`config.mk`:
```
export PLATFORM = ihp-sg13g2
export DESIGN_NAME = pipe_stage_skid
export DESIGN_NICKNAME = d
export VERILOG_FILES = /design/src/rtl/pipe_pkg.sv /design/src/rtl/pipe_slot.sv /design/src/rtl/pipe_stage_skid.sv
export SDC_FILE = /design/constraint.sdc
export NUM_CORES = 1
export LEC_CHECK = 0
export CAP_MARGIN = 20
export CORE_MARGIN = 22
export CORE_UTILIZATION = 63
export DETAILED_ROUTE_END_ITERATION = 6
export DONT_BUFFER_PORTS = 1
export GPL_ROUTABILITY_DRIVEN = 0
export GPL_TIMING_DRIVEN = 1
export PLACE_DENSITY = 0.81
export SYNTH_ARGS = -nofsm -noshare
export SYNTH_HDL_FRONTEND = slang
export SYNTH_SLANG_ARGS = --single-unit
```
`constraint.sdc`:
```
create_clock -name clk -period 12.5 [get_ports clk]
set_input_delay 2.5 -clock clk [delete_from_list [all_inputs] [get_ports clk]]
set_output_delay 2.5 -clock clk [all_outputs]
set_load 0.02 [all_outputs]
```
`src/rtl/pipe_pkg.sv`:
```
// Shared types and constants for the skid-buffered pipeline stage.
package pipe_pkg;

  // Slot occupancy of the stage; encodes how many entries are held.
  typedef enum logic [1:0] {
    EMPTY = 2'd0,
    FULL  = 2'd1,
    SKID  = 2'd2
  } pipe_state_t;

  // Bit positions inside the control vector.
  localparam int CTRL_DM_WE    = 0;
  localparam int CTRL_NEXT_PC  = 1;
  localparam int CTRL_RF_D_SEL = 2;

endpackage

```
`src/rtl/pipe_slot.sv`:
```
// One pipeline entry register: loads all fields together when enabled.
module pipe_slot #(
  parameter int DATA_W = 32,
  parameter int ADDR_W = 16,
  parameter int CTRL_W = 3
) (
  input  logic              clk,
  input  logic              rst,
  input  logic              load,
  input  logic [DATA_W-1:0] d_alu_res,
  input  logic [DATA_W-1:0] d_store_data,
  input  logic [ADDR_W-1:0] d_dm_addr,
  input  logic [CTRL_W-1:0] d_ctrl,
  output logic [DATA_W-1:0] q_alu_res,
  output logic [DATA_W-1:0] q_store_data,
  output logic [ADDR_W-1:0] q_dm_addr,
  output logic [CTRL_W-1:0] q_ctrl
);

  // Capture the whole entry on load; hold otherwise.
  always_ff @(posedge clk or posedge rst) begin
    if (rst) begin
      q_alu_res    <= '0;
      q_store_data <= '0;
      q_dm_addr    <= '0;
      q_ctrl       <= '0;
    end else if (load) begin
      q_alu_res    <= d_alu_res;
      q_store_data <= d_store_data;
      q_dm_addr    <= d_dm_addr;
      q_ctrl       <= d_ctrl;
    end
  end

endmodule

```
`src/rtl/pipe_stage_skid.sv`:
```
// Two-slot skid-buffered pipeline register between execute and memory.
//
//   state | meaning
//   ------+--------------------------------------------------
//   EMPTY | no entry held; accepting
//   FULL  | main slot holds the head entry; accepting
//   SKID  | main holds head, skid holds the next; not accepting
//
// in_ready decodes only the state register so it never depends on out_ready.
module pipe_stage_skid
  import pipe_pkg::*;
#(
  parameter int DATA_W = 32,
  parameter int ADDR_W = 16,
  parameter int CTRL_W = 3,
  parameter int CNT_W  = 16
) (
  input  logic              clk,
  input  logic              rst,
  input  logic              flush,
  input  logic              in_valid,
  output logic              in_ready,
  input  logic [DATA_W-1:0] in_alu_res,
  input  logic [DATA_W-1:0] in_store_data,
  input  logic [ADDR_W-1:0] in_dm_addr,
  input  logic [CTRL_W-1:0] in_ctrl,
  output logic              out_valid,
  input  logic              out_ready,
  output logic [DATA_W-1:0] out_alu_res,
  output logic [DATA_W-1:0] out_store_data,
  output logic [ADDR_W-1:0] out_dm_addr,
  output logic [CTRL_W-1:0] out_ctrl,
  output logic [CNT_W-1:0]  stall_cnt
);

  pipe_state_t state_q, state_d;

  logic              in_xfer, out_xfer;
  logic              main_load, main_from_skid, skid_load;
  logic [DATA_W-1:0] main_d_alu_res, main_d_store_data;
  logic [ADDR_W-1:0] main_d_dm_addr;
  logic [CTRL_W-1:0] main_d_ctrl;
  logic [DATA_W-1:0] skid_alu_res, skid_store_data;
  logic [ADDR_W-1:0] skid_dm_addr;
  logic [CTRL_W-1:0] skid_ctrl;
  logic [CTRL_W-1:0] main_ctrl;

  assign in_ready  = (state_q != SKID);
  assign out_valid = (state_q != EMPTY);
  assign in_xfer   = in_valid && in_ready;
  assign out_xfer  = out_valid && out_ready;

  // Occupancy register.
  always_ff @(posedge clk or posedge rst) begin
    if (rst) state_q <= EMPTY;
    else     state_q <= state_d;
  end

  // Next state and slot load enables; flush wins over any handshake.
  always_comb begin
    state_d        = state_q;
    main_load      = 1'b0;
    main_from_skid = 1'b0;
    skid_load      = 1'b0;
    if (flush) begin
      state_d = EMPTY;
    end else begin
      case (state_q)
        EMPTY: begin
          if (in_xfer) begin
            state_d   = FULL;
            main_load = 1'b1;
          end
        end
        FULL: begin
          if (in_xfer && !out_xfer) begin
            state_d   = SKID;
            skid_load = 1'b1;
          end else if (!in_xfer && out_xfer) begin
            state_d = EMPTY;
          end else if (in_xfer && out_xfer) begin
            main_load = 1'b1;
          end
        end
        SKID: begin
          if (out_xfer) begin
            state_d        = FULL;
            main_load      = 1'b1;
            main_from_skid = 1'b1;
          end
        end
        default: state_d = EMPTY;
      endcase
    end
  end

  // Main slot refills from the skid slot when draining, else from upstream.
  always_comb begin
    main_d_alu_res    = main_from_skid ? skid_alu_res    : in_alu_res;
    main_d_store_data = main_from_skid ? skid_store_data : in_store_data;
    main_d_dm_addr    = main_from_skid ? skid_dm_addr    : in_dm_addr;
    main_d_ctrl       = main_from_skid ? skid_ctrl       : in_ctrl;
  end

  pipe_slot #(.DATA_W(DATA_W), .ADDR_W(ADDR_W), .CTRL_W(CTRL_W)) u_main (
    .clk          (clk),
    .rst          (rst),
    .load         (main_load),
    .d_alu_res    (main_d_alu_res),
    .d_store_data (main_d_store_data),
    .d_dm_addr    (main_d_dm_addr),
    .d_ctrl       (main_d_ctrl),
    .q_alu_res    (out_alu_res),
    .q_store_data (out_store_data),
    .q_dm_addr    (out_dm_addr),
    .q_ctrl       (main_ctrl)
  );

  pipe_slot #(.DATA_W(DATA_W), .ADDR_W(ADDR_W), .CTRL_W(CTRL_W)) u_skid (
    .clk          (clk),
    .rst          (rst),
    .load         (skid_load),
    .d_alu_res    (in_alu_res),
    .d_store_data (in_store_data),
    .d_dm_addr    (in_dm_addr),
    .d_ctrl       (in_ctrl),
    .q_alu_res    (skid_alu_res),
    .q_store_data (skid_store_data),
    .q_dm_addr    (skid_dm_addr),
    .q_ctrl       (skid_ctrl)
  );

  // A stale main slot after flush or drain must never look like a store.
  assign out_ctrl = out_valid ? main_ctrl : '0;

  // Saturating count of cycles the head entry is held back by downstream.
  always_ff @(posedge clk or posedge rst) begin
    if (rst)
      stall_cnt <= '0;
    else if (out_valid && !out_ready && (stall_cnt != '1))
      stall_cnt <= stall_cnt + CNT_W'(1);
  end

endmodule

```
`ihp-sg13g2_excerpts/config.mk`:
```
# From ihp-sg13g2/config.mk (excerpt)
# A value set with ?= is a default, which the design's own settings replace.
export DONT_USE_CELLS += \
sg13g2_lgcp_1 \
sg13g2_sighold \
sg13g2_slgcp_1 \
sg13g2_dfrbp_2
export CORE_MARGIN ?= 17.5
export PLACE_DENSITY ?= 0.65
export MIN_ROUTING_LAYER    ?= Metal2
export MAX_ROUTING_LAYER    ?= Metal5
```
`ihp-sg13g2_excerpts/tech.lef`:
```
# From ihp-sg13g2/lef/sg13g2_tech.lef (excerpt)
LAYER Metal1
  TYPE ROUTING ;
  DIRECTION HORIZONTAL ;
  PITCH 0.42 ;
  WIDTH 0.16 ;
END Metal1
LAYER Metal2
  TYPE ROUTING ;
  DIRECTION VERTICAL ;
  PITCH 0.48 ;
  WIDTH 0.20 ;
END Metal2
LAYER Metal3
  TYPE ROUTING ;
  DIRECTION HORIZONTAL ;
  PITCH 0.42 ;
  WIDTH 0.20 ;
END Metal3
LAYER Metal4
  TYPE ROUTING ;
  DIRECTION VERTICAL ;
  PITCH 0.48 ;
  WIDTH 0.20 ;
END Metal4
LAYER Metal5
  TYPE ROUTING ;
  DIRECTION HORIZONTAL ;
  PITCH 0.42 ;
  WIDTH 0.20 ;
END Metal5
# From ihp-sg13g2/lef/sg13g2_stdcell.lef (excerpt)
SITE CoreSite
  CLASS CORE ;
  SIZE 0.48 BY 3.78 ;
END CoreSite
```
`ihp-sg13g2_excerpts/setRC.tcl`:
```
# From ihp-sg13g2/setRC.tcl (excerpt)
# Resistance in kohm and capacitance in pF, per um of wire. Final timing uses extracted values instead.
set_layer_rc -layer Metal2 -resistance 2.53519E-03 -capacitance 1.69121E-04
set_layer_rc -layer Metal3 -resistance 1.54329E-03 -capacitance 1.82832E-04
set_layer_rc -layer Metal4 -resistance 6.31424E-04 -capacitance 1.66454E-04
set_layer_rc -layer Metal5 -resistance 6.84051E-04 -capacitance 8.57431E-05
set_wire_rc -signal -resistance 2.07259E-03 -capacitance 1.73072E-04
set_wire_rc -clock -resistance 2.48603E-03 -capacitance 1.44812E-04
```
`ihp-sg13g2_excerpts/cells.lib`:
```
/* An excerpt, not the whole library; the values are those that the flow read. It holds, for a
   selection of cell families, the type with the most instances after synthesis of the first run. It
   also covers part of the worst setup path after layout of the first run. Delay tables are given
   for some arcs of that path, cut to the rows and columns near its slews and loads. Of an arc's
   conditions, only those that set its delay on the path are kept. The other tables are samples, cut
   to their first index points. Everything else is left out. */
/* ihp-sg13g2/lib/sg13g2_stdcell_typ_1p20V_25C.lib */
library (sg13g2_stdcell_typ_1p20V_25C) {
  delay_model : table_lookup;
  capacitive_load_unit (1,pf);
  leakage_power_unit : "1pW";
  time_unit : "1ns";
  voltage_unit : "1V";
  nom_temperature : 25;
  nom_voltage : 1.2;
  operating_conditions (sg13g2_stdcell_typ_1p20V_25C) {
    process : 1;
    temperature : 25;
    voltage : 1.2;
  }
  power_lut_template (POWER_7x7ds1) {
    variable_1 : input_transition_time;
    variable_2 : total_output_net_capacitance;
  }
  lu_table_template (TIMING_DELAY_7x7ds1) {
    variable_1 : input_net_transition;
    variable_2 : total_output_net_capacitance;
  }
  power_lut_template (passive_POWER_7x1ds1) {
    variable_1 : input_transition_time;
  }
  cell (sg13g2_a21oi_1) {
    area : 9.072;
    cell_leakage_power : 114.477;
    pin (Y) {
      direction : "output";
      function : "!((A1*A2)+B1)";
      timing () {
        related_pin : "A1";
        timing_sense : negative_unate;
        timing_type : combinational;
        cell_rise (TIMING_DELAY_7x7ds1) {
          index_1 ("0.0186, 0.0966, 0.174");
          index_2 ("0.0234, 0.039");
          values ( \
            "0.178703, 0.268736", \
            "0.211162, 0.301619", \
            "0.238452, 0.33006" \
          );
        }
      }
    }
    pin (A1) {
      direction : "input";
      capacitance : 0.00301392;
    }
    pin (A2) {
      direction : "input";
      capacitance : 0.00304949;
    }
    pin (B1) {
      direction : "input";
      capacitance : 0.00287829;
    }
  }
  cell (sg13g2_and2_1) {
    area : 9.072;
    cell_leakage_power : 137.61;
    pin (X) {
      direction : "output";
      function : "(A*B)";
    }
    pin (A) {
      direction : "input";
      capacitance : 0.00254256;
    }
    pin (B) {
      direction : "input";
      capacitance : 0.00253612;
    }
  }
  cell (sg13g2_buf_1) {
    area : 7.2576;
    pin (X) {
      direction : "output";
      function : "A";
      timing () {
        related_pin : "A";
        timing_sense : positive_unate;
        timing_type : combinational;
        cell_rise (TIMING_DELAY_7x7ds1) {
          index_1 ("0.0186, 0.0966, 0.174, 0.3294");
          index_2 ("0.0234, 0.039, 0.0648");
          values ( \
            "0.115315, 0.158891, 0.230819", \
            "0.149228, 0.192875, 0.26469", \
            "0.170779, 0.214343, 0.286279", \
            "0.202704, 0.246186, 0.317797" \
          );
        }
      }
    }
    pin (A) {
      direction : "input";
      capacitance : 0.00226339;
    }
  }
  cell (sg13g2_buf_2) {
    area : 9.072;
    cell_leakage_power : 181.545;
    pin (X) {
      direction : "output";
      function : "A";
    }
    pin (A) {
      direction : "input";
      capacitance : 0.00261926;
    }
  }
  cell (sg13g2_dfrbpq_1) {
    area : 48.9888;
    cell_leakage_power : 510.516;
    pin (Q) {
      direction : "output";
      function : "IQ";
    }
    pin (CLK) {
      direction : "input";
      capacitance : 0.00276968;
      internal_power () {
        rise_power (passive_POWER_7x1ds1) {
          index_1 ("0.0186, 0.0966, 0.174");
          values ( \
            "0.0110468, 0.0106605, 0.0106869" \
          );
        }
      }
    }
    pin (D) {
      direction : "input";
      capacitance : 0.00141962;
    }
    pin (RESET_B) {
      direction : "input";
      capacitance : 0.00508666;
    }
    ff (IQ,IQN) {
      clear : "RESET_B'";
      clocked_on : "CLK";
      next_state : "D";
    }
  }
  cell (sg13g2_mux2_1) {
    area : 18.144;
    cell_leakage_power : 246.339;
    pin (X) {
      direction : "output";
      function : "(!S*A0)+(S*A1)";
      timing () {
        related_pin : "S";
        timing_sense : negative_unate;
        timing_type : combinational;
        when : "(A0 * !A1)";
        cell_fall (TIMING_DELAY_7x7ds1) {
          index_1 ("0.0966, 0.174, 0.3294");
          index_2 ("0.001, 0.0234, 0.039");
          values ( \
            "0.171992, 0.237997, 0.274246", \
            "0.193266, 0.259153, 0.295551", \
            "0.223782, 0.289763, 0.326061" \
          );
        }
      }
      internal_power () {
        related_pin : "S";
        rise_power (POWER_7x7ds1) {
          index_1 ("0.0186, 0.0966, 0.174");
          index_2 ("0.001, 0.0234");
          values ( \
            "0.00907677, 0.00945737", \
            "0.00898543, 0.00934673", \
            "0.00895423, 0.00924473" \
          );
        }
      }
    }
    pin (A0) {
      direction : "input";
      capacitance : 0.00278055;
    }
    pin (A1) {
      direction : "input";
      capacitance : 0.00288461;
    }
    pin (S) {
      direction : "input";
      capacitance : 0.00505031;
    }
  }
  cell (sg13g2_nor2b_2) {
    area : 12.7008;
    pin (Y) {
      direction : "output";
      function : "!(A+!B_N)";
      timing () {
        related_pin : "B_N";
        timing_sense : positive_unate;
        timing_type : combinational;
        cell_rise (TIMING_DELAY_7x7ds1) {
          index_1 ("0.0186, 0.0966");
          index_2 ("0.001, 0.0468");
          values ( \
            "0.0785573, 0.213982", \
            "0.116584, 0.252127" \
          );
        }
      }
    }
    pin (A) {
      direction : "input";
      capacitance : 0.00567165;
    }
    pin (B_N) {
      direction : "input";
      capacitance : 0.00268047;
    }
  }
}
```
**Use of the excerpt's cells after synthesis of the first run**

Instances and area:

| cell type | count | area of all instances (µm²) |
|---|---|---|
| mux2_1 | 254 | 4608.6 |
| dfrbpq_1 | 184 | 9013.9 |
| buf_2 | 16 | 145.2 |
| a21oi_1 | 11 | 99.8 |
| and2_1 | 10 | 90.7 |
| buf_1 | 7 | 50.8 |
| nor2b_2 | 1 | 12.7 |
| other types (19) | 64 | 702.2 |
| total | 547 | 14723.9 |

**Slew, load and delay along the final worst setup path of the first run**

With extracted wires. A load is pins plus wire; the timer also models wire resistance, so a delay can differ from the table's value at that load.

- Path kind: input -> register
- Arrival at the input port: 2.5000 ns

Arc by arc:

| cell type | arc | edge in and out | input wire delay (ns) | slew at the input (ns) | output load (pF) | cell delay (ns) | arrival at the output (ns) |
|---|---|---|---|---|---|---|---|
| nor2b_2 | B_N->Y | rise->rise | 0.0002 | 0.0004 | 0.0146 | 0.1098 | 2.6100 |
| o21ai_1 | A1->Y | rise->fall | 0.0002 | 0.0880 | 0.0119 | 0.1199 | 2.7301 |
| a21oi_1 | A1->Y | fall->rise | 0.0001 | 0.0900 | 0.0284 | 0.2373 | 2.9676 |
| buf_1 | A->X | rise->rise | 0.0004 | 0.2534 | 0.0373 | 0.2253 | 3.1933 |
| buf_1 | A->X | rise->rise | 0.0009 | 0.1581 | 0.0525 | 0.2471 | 3.4413 |
| buf_1 | A->X | rise->rise | 0.0007 | 0.2186 | 0.0483 | 0.2492 | 3.6913 |
| buf_1 | A->X | rise->rise | 0.0004 | 0.2019 | 0.0481 | 0.2452 | 3.9369 |
| buf_1 | A->X | rise->rise | 0.0004 | 0.2011 | 0.0495 | 0.2486 | 4.1860 |
| mux2_1 | S->X | rise->fall | 0.0008 | 0.2066 | 0.0045 | 0.2099 | 4.3966 |

- Arrival time: 4.3967 ns
- Required time: 12.7441 ns
- Path slack: 8.3474 ns

==> impl_results.md, run 1 <==
- Die X: ~200 um
- Antenna cells: 0
- Initial Util: 63.8%
- Final Hold Vio Count: 0
- Initial antenna violation count: 0
- Dpl cell area: roughly 15000 sq um
- Pleak: 0.556 uW
- Share of cells above drive strength 1: 8.33%
- Sequential area share after synthesis: 61.2%
- Crit start category: primary input
- N_taps: 0
- Final Max Tran Viols: 0
- Avg WL per Cell: 41.8 um
- CTS root buf: buf_8
- Routed via count: approximately 4500
- DR DRC count: 0
- Clk slew on worst S/H paths: 0.03 ns
- Core area: 23100 sq um
- Grt ovf: 0
- Metal2 wire length: 14200 um
- Crit path time final: about 4.2 ns
- Total Routing Usage GR: 9.10%
- Post-Syn Area per Cell: 26.9 sq um
- H-tree depth: 5
- Crit. End Element: flop
- Die H: 197 um
- Syn_nets: 635
- TNS Setup: 0 ns
- CP Buf/Inv Count: 5
- CTS max path bufs: 3
- Detail Route Antenna Nets: 0
- Vias in the first global route: 4966
- CTS tree: built
- Warnings from Yosys: 1
- Clock sink count: 184
- CTS Hold Buffers Added: 0
- Metal3 routed WL: 11800 um
- First-pass GRT wire length: 39300 um
- Failing checks: fanout limit
- Worst Clk Skew: 0.0169 ns
- Metal4 WL: 591 um
- Area grow syn2layout: 11.1%
- DR pass1 iterations: 4
- Pin count of the biggest net entering global routing: 17
- Worst-Skew Late Latency: 0.38 ns
- Maximum capacitance violations: 0
- Finished Layout Cells: approximately 640
- Outcome: finished with violations
- Crit Path Class: primary input to flop
- Worst IR Drop VDD: ~0.84 mV
- Row cnt: 40
- Most frequent CP cell: buf_1
- Cell area after synthesis: 14700 sq um
- Setup violations, final: 0
- WP data required: 12.74 ns
- Post-Synthesis Cells: 547
- Maximum fanout along the worst path: 8
- Post-DR vias/cell: 7.14
- Worst Path Arrival: roughly 4.4 ns
- Slowest-stage cell, CP: buf_1
- Total CTS buffers: 49
- Slew HR: around 85%
- RSZ-0062 raised after global routing: false
- Cell family with most CP delay: buffers and inverters
- Least-Margin Pin Slew: 0.375 ns
- PortBufs: 0
- Pwr Density: 107 nW/um^2
- Max-fanout violation count: 1
- CP cell instances: nor2b_2, o21ai_1, a21oi_1, buf_1, buf_1, buf_1, buf_1, buf_1, mux2_1
- Cts repair resizes: 0
- Final Cycle Share: between 30% and 40%
- Final nets: ~700
- DIE AREA: ~39000 sq um
- Worst Hold Slack: about 0.32 ns
- I/O pins: about 190
- Routed WL: 26600 um
- Placed Cells: 579
- Hold WC Path Type: flop to flop
- Post-DP HPWL: 20700 um
- Fmax: 241 MHz
- Netlist cell types: 26
- Design Area, Final: about 16000 sq um
- #FFs+latches synth: approximately 180
- Starting DRT DRC Count: 201
- CP max stage delay: 0.25 ns
- Post-CTS setup buffers: 0
worst reg2reg max path: cells and delay by family, from the launching register on:
| kind | cells | stage delay (ns) |
|---|---|---|
| buf+inv | 5 | 1.23 |
| compound gates | 2 | 0.33 |
| flops | 1 | 0.26 |
| mux | 1 | 0.21 |
| simple gates | 1 | 0.12 |
layout by cell type, fill, tap and decap left out, drive strengths merged:
master and n:
mux2 254, dfrbpq 184, buf 115, inv 13, a21oi 11, nor2 10, and2 10, nand2 8
nand4 7, o21ai 4, and4 4, nand3 3, nand2b 3, nor2b 3, xnor2 2, or2 1
and3 1, nor3 1, nor4 1, xor2 1
metal layers:
metal | share of wire, % | global-route usage, %
Metal2 | 53 | 22.6
Metal3 | 44 | 14.3
Metal4 | 2.2 | 0.518
Metal5 | 0 | 0
registers in the layout (all words and copies together), names as in the netlist:
| register | count |
|---|---|
| u_main.q_ctrl | 3 |
| u_main.q_dm_addr | 16 |
| u_main.q_alu_res | 32 |
| u_skid.q_ctrl | 3 |
| u_main.q_store_data | 32 |
| u_skid.q_dm_addr | 16 |
| u_skid.q_alu_res | 32 |
| stall_cnt | 16 |
| u_skid.q_store_data | 32 |
| state_q | 2 |
power by group:
part / internal, uW / total, uW / switching, uW
clock: 381 / 561 / 179
sequential: 970 / 1070 / 96.2
combinational: 78.3 / 119 / 41.1
total: 1430 / 1750 / 316
area by class of cell:
class / instances / area (sq um)
Timing Repair Buffer: 66 / 479
Fill cell: 910 / 6720
Clock inverter: 8 / 43.5
Inverter: 5 / 27.2
Sequential cell: 184 / 9010
Multi-Input combinational cell: 324 / 5290
Clock buffer: 49 / 1500
cell usage after synthesis, drive strengths merged:
library cell / n / area, sq um
a21oi: 11 / 99.8
and2: 10 / 90.7
and3: 1 / 12.7
and4: 4 / 58.1
buf: 34 / 396
dfrbpq: 184 / 9010
inv: 5 / 27.2
mux2: 254 / 4610
nand2: 8 / 58.1
nand2b: 3 / 32.7
nand3: 3 / 27.2
nand4: 7 / 76.2
nor2: 10 / 72.6
nor2b: 3 / 30.8
nor3: 1 / 9.07
nor4: 1 / 21.8
o21ai: 4 / 36.3
or2: 1 / 9.07
xnor2: 2 / 29.0
xor2: 1 / 14.5
stage by stage:
step           total power (uW)  setup slack (ns)  utilization, %
3_5_place_dp               1190              7.99            64.2
3_3_place_gp               1180              8.05            64.2
4_1_cts                    1760              8.35            70.9
2_1_floorplan              1160              6.67               -
6_report                   1750              8.35            70.9
5_1_grt                    1800              8.21            70.9
final timing paths:
kind                                   startpoint                       to  slack, ns  cells after the start
min                        u_skid.q_store_data[9]   u_skid.q_store_data[9]       0.32                      1
min in group asynchronous                     rst     u_skid.q_dm_addr[14]       2.44                      1
min reg2reg                u_skid.q_store_data[9]   u_skid.q_store_data[9]       0.32                      1
max reg2reg                            state_q[1]  u_main.q_store_data[13]      10.23                      9
max in group asynchronous                     rst     u_skid.q_alu_res[11]       8.94                      6
max                                      in_valid  u_main.q_store_data[13]       8.35                      9
cell families after synthesis:
group                  share of synthesized area, %
flip-flops                                     61.2
buffers and inverters                          2.87
XOR/XNOR                                      0.296
AND/OR/NAND/NOR                                3.39
multiplexers                                   31.3
AO/OA/AOI/OAI                                 0.924
Note: power is estimated with default switching activity, not from simulation.
==> inputs of run 2 (changes only) <==
- CORE_UTILIZATION: 63 -> 61
- PLACE_DENSITY: 0.81 -> 0.78
- clock period: 12.5 -> 4.02 ns (I/O delays scaled with it)
==> run 2 against run 1 <==
Effect of this change:
- the flow still finishes with violations (fanout limit)
- flip-flop and latch count unchanged
- count of clock-buffer cells in the layout is the same
- die area is 2.5% higher
- sequential share of layout area shrank 0.085 points
- setup slack worse by 6.4 ns
- via count rose by 0.68%
- utilization is 0.99 points lower
- critical endpoint is now u_main.q_alu_res[21]
- highest routed layer unchanged
==> impl_results.md, run 2 (synthesized netlist as in run 1, its figures left out) <==
- Outcome: finished with violations
- Failing checks: fanout limit
- Slew HR: between 70% and 80%
- PortBufs: 0
- Worst-Skew Late Latency: 0.37 ns
- Crit path time final: 2.04 ns
- Antenna cells: 0
- Starting DRT DRC Count: 272
- Post-DR vias/cell: 7.16
- Cell family with most CP delay: buffers and inverters
- Routed WL: between 20000 and 30000 um
- Fmax: around 500 MHz
- Gate power share: under 10%
- First-pass GRT wire length: 39100 um
- Pin count of the biggest net entering global routing: 17
- Initial Util: 62.8%
- Final Cycle Share: 50.8%
- CP Buf/Inv Count: 4
- Pwr Density: 331 nW/um^2
- Worst IR Drop VDD: 3.81 mV
- Total CTS buffers: 49
- I/O pins: 189
- R2R Setup Slk: about 2.2 ns
- Sw Pwr: 982 uW
- Hold WC Path Type: flop to flop
- Post-CTS setup buffers: 0
- Sw Share: 18.1%
- Design Area, Final: 16400 sq um
- RSZ-0062 raised after global routing: false
- Vias in the first global route: 4995
- Int Pwr: 4450 uW
- DR pass1 iterations: 4
- Crit. End Element: flop
- Routed via count: 4574
- Die X: 199 um
- Initial antenna violation count: 0
- Final Hold Vio Count: 0
- Most common cell after layout, fill and taps aside: mux2_1
- CP cell instances: inv_1, nand4_1, buf_1, buf_1, buf_1, mux2_1, mux2_1
- Maximum fanout along the worst path: 8
- Slowest-stage cell, CP: nand4_1
- Dpl cell area: 14800 sq um
- Crit start category: primary input
- Max-fanout violation count: 1
- Setup violations, final: 0
- Clock sink count: 184
- Avg WL per Cell: between 40 and 50 um
- Seq pwr share: 61.1%
- Grt ovf: 0
- Cts repair resizes: 0
- Final Max Tran Viols: 0
- Pleak: 0.587 uW
- Crit Path Class: primary input to flop
- N_taps: 0
- Area grow syn2layout: 11.3%
- Share of cells above drive strength 1: 8.61%
- Maximum capacitance violations: 0
- Most frequent cells in the layout: mux2_1 (254), dfrbpq_1 (184), buf_1 (68), buf_8 (33), buf_16 (16)
- Core area: 23400 sq um
- WP data required: 4.27 ns
- DR DRC count: 0
- H-tree depth: 5
- Clk slew on worst S/H paths: approximately 0.03 ns
- Final nets: 721
- Die H: 199 um
- Most frequent CP cell: buf_1
- Row cnt: 40
- Detail Route Antenna Nets: 0
- CTS tree: built
- DIE AREA: 39700 sq um
- Worst Clk Skew: 0.00514 ns
- TNS Setup: 0 ns
- Total Routing Usage GR: under 10%
- Least-Margin Pin Slew: 0.635 ns
- Worst Path Arrival: 2.29 ns
- Clock power frac: about a third
- CTS Hold Buffers Added: 0
- CTS max path bufs: 3
- CTS root buf: buf_8
- CP max stage delay: 0.52 ns
- Post-DP HPWL: between 20000 and 25000 um
## run 2: per-layer routing
layer	global-route usage [%]	up-vias	wire length [um]
Metal1	-	2299	-
Metal2	21.7	2213	13800
Metal3	14.4	62	12200
Metal4	0.271	0	416
Metal5	0	-	0
## run 2: final cells by class
class	count	area [sq um]
inverters	5	29.0
clock buffers	49	1500
flip-flops and latches	184	9010
multi-input cells	324	5290
repair buffers	69	503
fillers	909	7060
clock inverters	8	43.5
## run 2: path summary, 6_finish.rpt
kind	to	start	depth (start not counted)
min	u_skid.q_store_data[16]	u_skid.q_store_data[16]	1
max reg2reg	u_main.q_alu_res[21]	state_q[1]	6
max	u_main.q_alu_res[21]	flush	7
max in group asynchronous	u_main.q_alu_res[18]	rst	5
min reg2reg	u_skid.q_store_data[16]	u_skid.q_store_data[16]	1
min in group asynchronous	u_main.q_dm_addr[15]	rst	2
## run 2: power groups by stage
stage	registers, uW	logic, uW	clock network [uW]
after floorplan	3250	321	0
after global placement	3330	350	0
after detailed placement	3340	369	0
after CTS	3330	370	1760
after global routing	3350	402	1830
final	3320	368	1740
## run 2: through the flow
stage	power [uW]	util [%]	std cells	hold WS (ns)	setup slack (ns)
6_report	5430	69.9	639	0.314	1.98
5_1_grt	5590	69.9	639	0.325	1.91
4_1_cts	5460	69.9	639	0.318	1.96
3_5_place_dp	3710	63.3	582	0.309	1.62
3_3_place_gp	3680	63.3	582	0.308	1.66
2_1_floorplan	3570	-	547	0.298	1.42
==> inputs of run 3 (changes only) <==
- ABC_AREA: not set -> 1
- CORE_UTILIZATION: 61 -> 56
- PLACE_DENSITY: 0.78 -> 0.75
- clock period: 4.02 -> 1.75 ns (I/O delays scaled with it)
==> run 3 against run 2 <==
Effect of this change:
- largest power group unchanged
- routed wire length is 12% higher
- utilization is 4.9 points lower
- the run still ends with fanout limit unresolved
- synthesized cell count is 72% higher
- setup slack worse by 1.8 ns
- die area is 8.8% higher
- critical path depth is 5 higher
- sequential power grew to 2.5 times the previous value
- register-to-register slack worse by 2.0 ns
- highest routed layer is now Metal5
- sequential share of layout area is 2.9 points lower
==> impl_results.md, run 3 <==
- Outcome: finished with violations
- Failing checks: fanout limit
- Hold WC Path Type: primary input to flop
- Final Hold Vio Count: 0
- Grt ovf: 0
- Routed via count: 6616
- Initial antenna violation count: 0
- Finished Core Util: 65.0%
- Least-Margin Pin Slew: 0.255 ns
- I/O pins: 189
- Starting DRT DRC Count: 302
- H-tree depth: 5
- Sequential area share after synthesis: between 50% and 60%
- WP data required: roughly 2.0 ns
- Most frequent cells in the layout: dfrbpq_1 (184), nor2_1 (182), a21oi_1 (178), buf_1 (133), inv_1 (105)
- Post-Synthesis Cells: 941
- Design Area, Final: between 15000 and 20000 sq um
- Placed Cells: between 1000 and 1500
- Share of cells above drive strength 1: 6.81%
- Area grow syn2layout: 14.9%
- Post-synth top cells: dfrbpq_1 (184), nor2_1 (182), a21oi_1 (178)
- Finished Layout Cells: 1086
- TNS Setup: 0 ns
- Crit Path Class: flop to flop
- FF-to-FF path depth: 12
- Yosys top cell by area: dfrbpq_1
- Clk slew on worst S/H paths: approximately 0.030 ns
- First-pass GRT wire length: 45200 um
- Post-DP HPWL: about 23000 um
- CTS tree: built
- CTS Hold Buffers Added: 0
- Worst Clk Skew: 0.00435 ns
- Launch point of the worst path: stall_cnt[0]
- Maximum fanout along the worst path: 8
- Main synth FF type: dfrbpq_1
- Die H: around 210 um
- Pwr Density: 804 nW/um^2
- N_taps: 0
- Netlist cell types: 21
- Warnings from Yosys: 1
- Worst Path Arrival: 1.86 ns
- Pleak: just under 0.7 uW
- RR Startpoint: stall_cnt[0]
- Share of the synthesized area in the top cell type: 59.9%
- Post-Syn Area per Cell: between 15 and 20 sq um
- Clock sink count: 184
- Final Max Tran Viols: 0
- DIE AREA: 43200 sq um
- Worst-Skew Late Latency: 0.37 ns
- Avg WL per Cell: 27.2 um
- Dpl cell area: 15700 sq um
- Vias in the first global route: between 6000 and 7000
- Max-fanout violation count: 1
- Maximum capacitance violations: 0
- Initial Util: 56.6%
- Pin count of the biggest net entering global routing: 17
- Setup violations, final: 0
- FF-to-FF End: stall_cnt[7]
- Worst Slack Setup Final: approximately 0.14 ns
- Synth top area cells: dfrbpq_1 (60%), a21oi_1 (11%), nor2_1 (8.8%), o21ai_1 (4.8%), nand2_1 (4.6%)
- Cell area after synthesis: ~15000 sq um
- #FFs+latches synth: 184
- DR DRC count: 0
- Cts repair resizes: 0
- Post-DR vias/cell: between 6 and 7
- Crit. End Element: flop
- Fmax: 620 MHz
- Final Cycle Share: 92.1%
- Total CTS buffers: 49
- Most common cell in the netlist: dfrbpq_1
- Detail Route Antenna Nets: 0
- Antenna cells: 0
- Worst IR Drop VDD: 8.50 mV
- Most common cell after layout, fill and taps aside: dfrbpq_1
- CTS max path bufs: 3
- Crit path time final: 1.61 ns
- Routed WL: 29500 um
- CTS root buf: buf_8
- Die X: 208 um
- DR pass1 iterations: 4
- Row cnt: 43
- Dpl ws: 0.102 ns
- Total Routing Usage GR: 9.07%
- Syn_nets: between 1000 and 1500
- Final nets: 1168
- Core area: roughly 27000 sq um
- CP Capture Point: stall_cnt[7]
- R2R Setup Slk: 0.14 ns
- PortBufs: 0
- Slew HR: about nine tenths
- Crit start category: flop
[run 3: critical path, cell delays in order (launching register included)]
cell	delay [ns]
dfrbpq_1	0.18
nand2_2	0.08
nor3_2	0.09
nand4_1	0.16
nor3_2	0.11
nand4_1	0.12
buf_2	0.13
nor2_2	0.06
nand3_1	0.12
nand2_2	0.11
buf_1	0.19
nand3_1	0.10
nand2_1	0.05
[run 3: final cells by class]
type                    count  area [sq um]
fillers                  1304          9320
multi-input cells         596          4980
flip-flops and latches    184          9010
clock buffers              49          1500
clock inverters             8          43.5
repair buffers            151          1200
inverters                  98           539
[run 3: kinds of logic after synthesis]
logic type                share of synthesized area (%)
buffers and inverters                              7.01
and+or+nand+nor                                    16.8
xor gates and xnor gates                          0.772
AOI/OAI and AO/OA                                  15.6
DFF                                                59.9
[run 3: worst min path at each step]
stage | depth (start not counted) | end | startpoint | slack (ns)
after detailed placement | 2 | u_skid.q_store_data[29] | u_skid.q_store_data[29] | 0.28
after global placement | 2 | u_skid.q_store_data[15] | u_skid.q_store_data[15] | 0.28
after floorplan | 2 | u_skid.q_alu_res[31] | u_skid.q_alu_res[31] | 0.27
after CTS | 2 | u_skid.q_store_data[14] | in_store_data[14] | 0.07
final | 2 | u_skid.q_store_data[14] | in_store_data[14] | 0.1
after global routing | 2 | u_skid.q_store_data[9] | in_store_data[9] | 0.06
[run 3: per-layer routing]
metal   part of all wire, %  GRT usage [%]  routed length, um
Metal5                0.058              0                 17
Metal2                   54           22.8              16000
Metal4                  1.5              0                442
Metal3                   44           14.4              13100
[run 3: what timing repair did]
item,CTS,global route
hold endpoints to repair,0,0
setup endpoints to repair,0,10
setup buffers,0,2
[run 3: power by group]
part,switching [uW],internal (uW)
clock network,1300,2720
registers,836,7620
logic,869,548
total,3000,10900
[run 3: stage by stage]
stage | hold WS [ns] | total power (uW)
after floorplan | 0.269 | 9350
after global placement | 0.278 | 9840
after detailed placement | 0.283 | 9930
after CTS | 0.0697 | 14000
after global routing | 0.0598 | 14400
final | 0.0960 | 13900
